[config.mk]
export PLATFORM = ihp-sg13g2
export DESIGN_NAME = ppa_kogge_stone_22bit
export DESIGN_NICKNAME = d
export VERILOG_FILES = /design/src/rtl/ppa_pkg.sv /design/src/rtl/ks_black_cell.sv /design/src/rtl/ppa_kogge_stone_22bit.sv
export SDC_FILE = /design/constraint.sdc
export NUM_CORES = 1
export LEC_CHECK = 0
export BUFFER_PORTS_ARGS = -buffer_cell sg13g2_buf_2
export CAP_MARGIN = 15
export CORE_MARGIN = 25
export CORE_UTILIZATION = 45
export DETAILED_ROUTE_END_ITERATION = 12
export PLACE_DENSITY = 0.72
export SYNTH_ARGS = -nofsm -noshare
export SYNTH_HDL_FRONTEND = slang
export SYNTH_HIERARCHICAL = 1
export SYNTH_SLANG_ARGS = --single-unit
export TNS_END_PERCENT = 10
[constraint.sdc]
create_clock -name vclk -period 2.8
set_input_delay 0.14 -clock vclk [all_inputs]
set_output_delay 0.14 -clock vclk [all_outputs]
set_load 0.05 [all_outputs]
[src/rtl/ppa_pkg.sv]
// Shared types and sizing helpers for the Kogge-Stone prefix adder.
// Prefix nodes carry a (generate, propagate) pair.
package ppa_pkg;

   localparam int KS_DEFAULT_WIDTH = 22;

   typedef struct packed {
      logic g;
      logic p;
   } gp_t;

   // ceil(log2(n)); 0 for n <= 1
   function automatic int ks_stages(input int n);
      int s;
      s = 0;
      for (int i = 0; i < 31; i++) begin
         if ((1 << i) < n) s = i + 1;
      end
      return s;
   endfunction

endpackage

[src/rtl/ks_black_cell.sv]
// Kogge-Stone black cell: merges a high group with the adjacent low group.
// G = Gh | (Ph & Gl), P = Ph & Pl.
module ks_black_cell (
   input  logic gh,
   input  logic ph,
   input  logic gl,
   input  logic pl,
   output logic g,
   output logic p
);

   assign g = gh | (ph & gl);
   assign p = ph & pl;

endmodule

[src/rtl/ppa_kogge_stone_22bit.sv]
// Kogge-Stone parallel-prefix adder {cout, S} = A + B + cin.
// Define PPA_KS_OUT_REG_EN to register S/cout (async active-low reset).
module ppa_kogge_stone_22bit
   import ppa_pkg::*;
#(
   parameter int width = KS_DEFAULT_WIDTH
) (
   input  logic             clk,
   input  logic             rst_n,
   input  logic [width-1:0] A,
   input  logic [width-1:0] B,
   input  logic             cin,
   output logic [width-1:0] S,
   output logic             cout
);

   // position 0 holds cin; bit i of the operands sits at position i+1
   localparam int N = width + 1;
   localparam int L = ks_stages(N);

   gp_t              node [L+1][N];
   logic [width-1:0] sum_c;
   logic             cout_c;
   logic [N-1:0]     final_p;
   logic             unused_final_p;

   assign node[0][0] = '{g: cin, p: 1'b0};

   genvar i, j, k;
   generate
      for (i = 0; i < width; i++) begin : g_pre
         assign node[0][i+1] = '{g: A[i] & B[i], p: A[i] ^ B[i]};
      end

      for (k = 1; k <= L; k++) begin : g_stage
         localparam int D = 1 << (k - 1);
         for (j = 0; j < N; j++) begin : g_pos
            if (j >= D) begin : g_cell
               logic cg;
               logic cp;
               ks_black_cell u_cell (
                  .gh (node[k-1][j].g),
                  .ph (node[k-1][j].p),
                  .gl (node[k-1][j-D].g),
                  .pl (node[k-1][j-D].p),
                  .g  (cg),
                  .p  (cp)
               );
               assign node[k][j] = '{g: cg, p: cp};
            end else begin : g_pass
               assign node[k][j] = node[k-1][j];
            end
         end
      end

      for (i = 0; i < width; i++) begin : g_sum
         assign sum_c[i] = node[0][i+1].p ^ node[L][i].g;
      end

      for (j = 0; j < N; j++) begin : g_fp
         assign final_p[j] = node[L][j].p;
      end
   endgenerate

   assign cout_c         = node[L][width].g;
   assign unused_final_p = ^final_p;

`ifdef PPA_KS_OUT_REG_EN
   always_ff @(posedge clk or negedge rst_n) begin
      if (!rst_n) begin
         S    <= '0;
         cout <= 1'b0;
      end else begin
         S    <= sum_c;
         cout <= cout_c;
      end
   end
`else
   logic unused_clk_rst;

   assign S              = sum_c;
   assign cout           = cout_c;
   assign unused_clk_rst = clk ^ rst_n;
`endif

endmodule

; ---- Word-level counts from Yosys, hierarchy flattened
; Cells that the tools add are included.
[op_classes]
n_addsub = 0
multipliers = 0
n_div = 0
order_cmp = 0
n_eq_ne = 0
shift = 0
n_mux = 0
n_bitwise = 296
reduce_logical = 0
[ops]
columns = op, count
row1 = 1-bit AND, 168
row2 = 1-bit OR, 84
row3 = 1-bit XOR, 44
[word_totals]
reg_bits = 0
latch_bits = 0
ramBits = 0
rom_bits = 0
input_bits = 47
out_inout_bits = 23
elab_cells = 296
n_memories = 0

; ---- Longest topological paths before layout
; Gate-level depths: netlist of the first run.
[logic_depth]
depth_word = 11
ltp_mapped = 7
depth_no_buf = 7

; ---- By module
; Netlist of the first run, hierarchy kept.
[by_module_without_submodules]
columns = mod, n_inst, cells_per_inst, area_per_inst_um2, seq_area_each_um2
row1 = ks_black_cell, 84, 2, 21.8, 0.0
row2 = ppa_kogge_stone_22bit, 1, 67, 845.5, 0.0

; ---- Worst setup path before layout of the first run
; No wires, ideal clock.
[synth_path]
path_type = input-to-output
start = in B[0]
end = out S[15]
arrival_time_ns = 1.227
t_required_ns = 2.660
path_slack_ns = 1.433
path_stages = 6
path_buffers = 0
path_cell_list = xor2_1 > a21o_1 > a21o_1 > a21o_1 > a21o_1 > xor2_1
[synth_between]
elab_chain_len = 10
elab_cells_between_ends = 11
cone_classes = bitwise (11)
[synth_rtl]
columns = element, line
row1 = "start, declared", ppa_kogge_stone_22bit.sv:11  ; input logic [width-1:0] B,
row2 = 1-bit XOR, ppa_kogge_stone_22bit.sv:32  ; assign node[0][i+1] = '{g: A[i] & B[i], p: A[i] ^ B[i]};
row3 = 1-bit AND, ks_black_cell.sv:12  ; assign g = gh | (ph & gl);
row4 = 1-bit OR (*), ks_black_cell.sv:12
row5 = via g_stage[1].g_pos[1].g_cell.cg, ppa_kogge_stone_22bit.sv:39  ; logic cg;
row6 = 1-bit AND (*), ks_black_cell.sv:12
row7 = 1-bit OR (*), ks_black_cell.sv:12
row8 = via g_stage[2].g_pos[3].g_cell.cg, ppa_kogge_stone_22bit.sv:39
row9 = 1-bit AND (*), ks_black_cell.sv:12
row10 = 1-bit OR (*), ks_black_cell.sv:12
row11 = via g_stage[3].g_pos[7].g_cell.cg, ppa_kogge_stone_22bit.sv:39
row12 = 1-bit AND (*), ks_black_cell.sv:12
row13 = 1-bit OR (*), ks_black_cell.sv:12
row14 = via g_stage[4].g_pos[15].g_cell.cg, ppa_kogge_stone_22bit.sv:39
row15 = 1-bit XOR (*), ppa_kogge_stone_22bit.sv:57  ; assign sum_c[i] = node[0][i+1].p ^ node[L][i].g;
row16 = "end, declared", ppa_kogge_stone_22bit.sv:13  ; output logic [width-1:0] S,
; The timed path passes the listed nets; every way through them passes the cells marked *.

==> impl_metrics.py, run 1 <==
metrics = {
    "drt": {
        "metal4_length_um": 37,
        "wirelength_mm": 6.32,
        "routed_via_density": 5.45,
        "num_vias": 1527,
        "metal2_length_mm": 3.16,
        "drt_iter0_drc": 66,
        "route.metal3.wl_mm": 3.12,
        "avgRoutedWirePerCell_um": 22.6,
        "ant_nets": 0,
        "route.detailed.drc": 0,
        "dr.pass1.iters": 4,
    },
    "cells_and_area": {
        "fill_cells": 338,
        "synthToLayoutAreaGrowth_pct": 25.0,
        "nets": 329,
        "n_sequential_cell": 0,
        "final_cell_mix": "and2_1, a21o_1, buf_2",
        "clkbuf_count": 0,
        "antennaDiodeCount": 0,
        "drive_above_1_share_pct": 24.3,
        "ff_latch_area_um2": 0,
    },
    "sta": {
        "hold_violations": 0,
        "slew_viol_final": 0,
        "rsz0062_at_grt": "false",
        "relSlewSlack_pct": 90.5,
        "tns_ns": 0,
        "worstMarginPinSlew_ns": 0.237,
        "setup_violations": 0,
        "max_clock_freq_mhz": 688,
        "fin_crit_ns": 1.45,
        "drv_fanout": 0,
        "finalCritPeriodShare_pct": 51.9,
    },
    "global_routing": {
        "track_usage_pct": 5.35,
        "grt_max_degree": 7,
        "grt_overflow": 0,
        "grt_pass1_wl_mm": 9.90,
        "antenna_found_initial": 0,
        "grt_pass1_vias": 1767,
    },
    "logic_synthesis": {
        "yosysWarnings": 2,
        "synth_nets": 259,
        "postSynthAreaPerCell_um2": 11.6,
        "syn_inst": 212,
        "netlist_area_um2": 2470,
    },
    "pwr": {
        "swShare_pct": 61.7,
        "sequentialPower_uw": 0,
        "ir_worst_vdd_v": 0.00107,
        "p_leak_uw": 0.150,
        "internal_power_uw": 148,
        "power_uw": 388,
        "combPwrFrac_pct": 100.0,
        "p_sw_uw": 240,
        "power-top-group": "combinational cells",
        "comb-power_uw": 388,
        "pwr-share-seq_pct": 0,
        "p_per_area_nw_per_um2": 126,
    },
    "placement": {
        "io_buffer_count": 68,
        "hpwl_mm": 5.83,
        "gp_congestion": 0.543,
    },
    "status": {
        "status": "completed",
    },
    "hold_path": {
        "hold_end": "S[0]",
        "hold-path-cell-count": 3,
        "holdCritPathClass": "input pin to output port",
        "worst_hold_startpoint": "cin",
    },
    "floorplan": {
        "taps": 0,
        "core-area_um2": 5270,
        "rows": 19,
        "die_y_um": 124,
        "initial_utilization_pct": 46.8,
        "io_pins": 70,
        "die_w_um": 124,
        "die_area_um2": 15400,
    },
    "clock_tree": {
        "cts_hold_buf": 0,
        "postCtsSetupBuffers": 0,
        "cts_resized": 0,
    },
    "setup_path": {
        "crit_fanout": 5,
        "worstPathArrival_ns": 1.31,
        "path_class": "input pin to output port",
        "critical_path.endpoint_type": "output port",
        "cp.required_ns": 2.66,
        "start_kind": "input pin",
    },
    "job": {
        "max-cap-violations": 0,
    },
}
-- layer usage --
| layer | track usage (%) | vias to the layer above | share of wire [%] |
|---|---|---|---|
| Metal1 | - | 859 | - |
| Metal2 | 12.0 | 661 | 50 |
| Metal3 | 9.65 | 7 | 49 |
| Metal4 | 0 | 0 | 0.59 |
| Metal5 | 0 | - | 0 |
-- power by group through the flow --
stage          Clock, µW  Combinational, µW  Sequential [µW]
2_1_floorplan          0                278                0
3_3_place_gp           0                390                0
3_5_place_dp           0                392                0
4_1_cts                0                393                0
5_1_grt                0                420                0
-- metrics by stage --
stage	cell area, µm²	util (%)	worst slack [ns]	cells	hold slack, ns
4_1_cts	3080	58.5	1.35	280	0.580
3_5_place_dp	3080	58.5	1.35	280	0.580
5_1_grt	3080	58.5	1.24	280	0.599
3_3_place_gp	3080	58.5	1.37	280	0.569
6_report	3080	58.5	1.35	280	0.574
2_1_floorplan	2470	-	1.45	212	0.482
-- final cells by class --
class | instances | area, µm² | share of cell area, %
Multi-Input combinational cell | 212 | 2470 | 80.0
Timing Repair Buffer | 68 | 617 | 20.0
-- how the worst max path moves through the flow --
stage	from	endpoint	slack (ns)	depth (start not counted)
floorplan	B[0]	S[15]	1.45	6
global route	B[0]	S[15]	1.24	8
global placement	A[0]	S[15]	1.37	8
finish	A[0]	S[15]	1.35	8
CTS	A[0]	S[15]	1.35	8
detailed placement	A[0]	S[15]	1.35	8
-- worst max-delay path, stage by stage --
cell and delay (ns):
buf_2 0.06, xor2_1 0.16, a21o_1 0.21, a21o_1 0.19, a21o_1 0.16, a21o_1 0.13, xor2_1 0.11, buf_2 0.16
Note: power is estimated with default switching activity, not from simulation.
==> inputs of run 2 (changes only) <==
ABC_AREA = 1   (was default)
PLACE_DENSITY = default   (was 0.72)
clock period = 1.4 ns   (was 2.8 ns; I/O delays follow)
==> run 2 against run 1 <==
Effect of this change: cell count grew 150%; highest routed layer unchanged; die area grew 64%; utilization shrank 6.3 points; wire length grew 62%; sequential share of layout area is the same; design area grew 93%; critical endpoint is now S[21]; combinational power grew to 2.6 times the previous value.
==> impl_metrics.py, run 2 <==
metrics = {
    "global_routing": {
        "grt_overflow": 0,
        "grt_max_degree": 8,
        "antenna_found_initial": 0,
        "grt_pass1_vias": 3025,
        "grt_pass1_wl_mm": 16.9,
        "track_usage_pct": 5.37,
    },
    "placement": {
        "placedCellCount": 690,
        "io_buffer_count": 68,
        "pre_cts_ws_ns": 0.156,
        "gp_congestion": 0.480,
        "hpwl_mm": 9.67,
        "place_area_um2": 5970,
    },
    "drt": {
        "dr.pass1.iters": 4,
        "route.detailed.drc": 0,
        "metal4_length_um": 130,
        "num_vias": 2963,
        "avgRoutedWirePerCell_um": 14.8,
        "wirelength_mm": 10.2,
        "drt_iter0_drc": 118,
        "ant_nets": 0,
        "metal2_length_mm": 6.32,
        "routed_via_density": 4.29,
        "route.metal3.wl_mm": 3.79,
    },
    "sta": {
        "setup_violations": 0,
        "relSlewSlack_pct": 94.9,
        "finalCritPeriodShare_pct": 88.3,
        "fin_crit_ns": 1.24,
        "tns_ns": 0,
        "max_clock_freq_mhz": 809,
        "worstMarginPinSlew_ns": 0.128,
        "finalWorstSetupSlack_ns": 0.163,
        "drv_fanout": 0,
        "rsz0062_at_grt": "false",
        "slew_viol_final": 0,
        "hold_violations": 0,
    },
    "logic_synthesis": {
        "synth_nets": 665,
        "netlist_area_um2": 5320,
        "syn_inst": 618,
        "yosysWarnings": 2,
        "postSynthAreaPerCell_um2": 8.61,
    },
    "floorplan": {
        "core-area_um2": 11400,
        "io_pins": 70,
        "die_area_um2": 25200,
        "rows": 28,
        "taps": 0,
        "die_y_um": 159,
        "initial_utilization_pct": 46.5,
        "die_w_um": 159,
    },
    "hold_path": {
        "holdCritPathClass": "input pin to output port",
    },
    "setup_path": {
        "path_class": "input pin to output port",
        "worstPathArrival_ns": 1.17,
        "cp_num_buf_inv": 5,
        "critical_path.endpoint_type": "output port",
        "max_stage_delay_ns": 0.15,
        "cp_top_family": "simple AND/OR/NAND/NOR gates",
        "path_common_cell": "nand2_2",
        "cp.required_ns": 1.33,
        "crit_fanout": 4,
        "start_kind": "input pin",
        "crit_chain": "buf_2, xnor2_1, inv_1, nand2_2, nand2_2, buf_1, nand2_2, nand2_2, nand2_2, nand2_2, inv_1, nand3_1, nand2_1, buf_2",
        "crit_slowest_cell": "buf_2",
    },
    "cells_and_area": {
        "ff_latch_area_um2": 0,
        "final_cell_mix": "nand2_2, inv_2, inv_1",
        "drive_above_1_share_pct": 64.3,
        "n_sequential_cell": 0,
        "final_cells": 690,
        "nets": 739,
        "design_area_um2": 5970,
        "mostFrequentLayoutCell": "nand2_2",
        "antennaDiodeCount": 0,
        "clkbuf_count": 0,
        "synthToLayoutAreaGrowth_pct": 12.1,
    },
    "pwr": {
        "p_per_area_nw_per_um2": 166,
        "combPwrFrac_pct": 100.0,
        "power-top-group": "combinational cells",
        "internal_power_uw": 323,
        "swShare_pct": 67.4,
        "power_uw": 992,
        "sequentialPower_uw": 0,
        "p_sw_uw": 669,
        "pwr-share-seq_pct": 0,
        "ir_worst_vdd_v": 0.00304,
        "p_leak_uw": 0.361,
        "comb-power_uw": 992,
    },
    "clock_tree": {
        "cts_resized": 0,
        "cts_hold_buf": 0,
        "postCtsSetupBuffers": 0,
    },
    "job": {
        "max-cap-violations": 0,
    },
    "status": {
        "status": "completed",
    },
}
==> run 2: path summary, 6_finish.rpt <==
| check | endpoint | slack (ns) | startpoint | cells after the start |
|---|---|---|---|---|
| hold / removal | S[0] | 0.49 | cin | 4 |
| setup / recovery | S[21] | 0.16 | A[0] | 14 |
==> run 2: metal layers <==
metal / part of all wire, % / GRT usage, %
Metal5: 0 / 0
Metal4: 1.3 / 0
Metal3: 37 / 7.67
Metal2: 62 / 14.6
==> run 2: power groups by stage <==
stage / sequential, µW / clock (µW) / combinational, µW
after floorplan: 0 / 0 / 746
after global placement: 0 / 0 / 981
after detailed placement: 0 / 0 / 1000
after CTS: 0 / 0 / 1000
after global routing: 0 / 0 / 1100
==> run 2: cell type report <==
type / count / area [µm²]
multi-input combinational: 362 / 3660
fill: 791 / 5460
timing repair buffer: 72 / 646
inverter: 256 / 1660
==> run 2: per-stage QoR <==
step,hold slack [ns],util (%)
3_5_place_dp,0.492,52.2
3_3_place_gp,0.481,52.2
4_1_cts,0.493,52.2
6_report,0.492,52.2
2_1_floorplan,0.341,-
5_1_grt,0.524,52.2
==> inputs of run 3 (changes only) <==
ABC_AREA = default   (was 1)
PLACE_DENSITY = 0.72   (was default)
clock period = 1.3 ns   (was 1.4 ns; I/O delays follow)
==> run 3 against run 2 <==
Effect of this change: die area shrank 39%; sequential share of layout area unchanged; hold slack lost 0.073 ns; combinational power down 7.4%; first-iteration DRC count down 62%; utilization up 11 points; via count shrank 43%; wire length fell by 35%; non-clock buffer count up 17; critical path depth decreased by 5; critical path type unchanged; largest cell class unchanged.
==> impl_metrics.py, run 3 (synthesized netlist as in run 1, its figures left out) <==
metrics = {
    "pwr": {
        "power-top-group": "combinational cells",
        "swShare_pct": 58.1,
        "power_uw": 920,
        "ir_worst_vdd_v": 0.00222,
        "pwr-share-seq_pct": 0,
        "p_sw_uw": 535,
        "p_per_area_nw_per_um2": 274,
        "combPwrFrac_pct": 100.0,
        "sequentialPower_uw": 0,
        "comb-power_uw": 919,
        "p_leak_uw": 0.136,
        "internal_power_uw": 385,
    },
    "setup_path": {
        "worstPathArrival_ns": 1.18,
        "critical_path.endpoint_type": "output port",
        "start_kind": "input pin",
        "cp.required_ns": 1.24,
        "path_class": "input pin to output port",
        "crit_fanout": 4,
    },
    "floorplan": {
        "taps": 0,
        "initial_utilization_pct": 46.8,
        "die_y_um": 124,
        "rows": 19,
        "core-area_um2": 5270,
        "io_pins": 70,
        "die_area_um2": 15400,
        "die_w_um": 124,
    },
    "cells_and_area": {
        "nets": 350,
        "n_sequential_cell": 0,
        "final_util_pct": 63.5,
        "final_cell_mix": "a21o_1, and2_1, buf_2",
        "mostFrequentLayoutCell": "a21o_1",
        "drive_above_1_share_pct": 23.6,
        "antennaDiodeCount": 0,
        "clkbuf_count": 0,
        "design_area_um2": 3350,
        "fill_cells": 331,
        "synthToLayoutAreaGrowth_pct": 35.8,
        "ff_latch_area_um2": 0,
    },
    "sta": {
        "setup_violations": 0,
        "rsz0062_at_grt": "true",
        "worstMarginPinSlew_ns": 0.182,
        "drv_fanout": 0,
        "max_clock_freq_mhz": 805,
        "slew_viol_final": 0,
        "relSlewSlack_pct": 92.8,
        "fin_crit_ns": 1.24,
        "finalCritPeriodShare_pct": 95.6,
        "hold_violations": 0,
        "finalWorstSetupSlack_ns": 0.0572,
    },
    "global_routing": {
        "grt_pass1_wl_mm": 10.1,
        "antenna_found_initial": 0,
        "grt_overflow": 0,
        "grt_max_degree": 7,
        "grt_pass1_vias": 1780,
        "track_usage_pct": 5.45,
    },
    "hold_path": {
        "hold-path-cell-count": 3,
        "hold_end": "S[0]",
        "holdCritPathClass": "input pin to output port",
        "worst_hold_startpoint": "cin",
    },
    "drt": {
        "num_vias": 1684,
        "dr.pass1.iters": 4,
        "drt_iter0_drc": 45,
        "wirelength_mm": 6.67,
        "routed_via_density": 5.59,
        "ant_nets": 0,
        "route.detailed.drc": 0,
        "avgRoutedWirePerCell_um": 22.2,
    },
    "placement": {
        "pre_cts_ws_ns": 0.0457,
        "place_area_um2": 3120,
        "io_buffer_count": 68,
        "hpwl_mm": 5.90,
        "gp_congestion": 0.541,
    },
    "job": {
        "max-cap-violations": 0,
    },
    "status": {
        "status": "completed",
    },
}
## run 3: cell types whose count changed in the layout (fill, tap and decap cells not counted), moves of 22 or more
cell,change
nand2_2,-230
inv_2,-146
inv_1,-110
nand2_1,-88
a21o_1,+84
and2_1,+81
xor2_1,+44
nand3_1,-22
xnor2_1,-22
## run 3: how the worst max path moves through the flow
stage	startpoint	to	slack, ns	cells past startpoint
global route	A[15]	S[17]	-0.04	9
CTS	A[10]	S[19]	0.04	9
floorplan	B[0]	S[15]	0.10	6
finish	B[10]	S[19]	0.06	9
global placement	A[13]	S[16]	0.05	9
detailed placement	A[10]	S[19]	0.05	9
## run 3: cell type report
cell class / count / area (µm²) / area share (%)
multi-input cells: 212 / 2470 / 73.8
repair buffers: 89 / 878 / 26.2
## run 3: metrics by stage
stage | TNS (ns) | instances | hold WS [ns]
finish | 0 | 301 | 0.419
global route | -0.129 | 301 | 0.442
CTS | 0 | 285 | 0.426
detailed placement | 0 | 285 | 0.425
global placement | 0 | 285 | 0.419
floorplan | 0 | 212 | 0.332
## run 3: worst max-delay path, cell delays in order
cell,delay (ns)
buf_2,0.06
xor2_1,0.18
and2_1,0.15
and2_1,0.12
a21o_1,0.13
a21o_1,0.11
a21o_1,0.09
xor2_1,0.15
buf_8,0.12
## run 3: power groups by stage
stage	combinational [µW]	sequential, µW	clock (µW)
5_1_grt	988	0	0
3_5_place_dp	850	0	0
4_1_cts	854	0	0
2_1_floorplan	599	0	0
3_3_place_gp	847	0	0
## run 3: what timing repair did
action                                  CTS  global route
gates resized for setup                   0            16
hold buffers                              0             0
setup buffers                             0            16
endpoints found under the setup margin    0             8
## run 3: routing by layer
metal | part of all wire [%] | vias up | wire, µm | global-route usage [%]
Metal5 | 0 | - | 0 | 0
Metal4 | 0.90 | 0 | 60 | 0
Metal3 | 49 | 20 | 3250 | 9.77
Metal2 | 50 | 763 | 3360 | 12.3
Metal1 | - | 901 | - | -
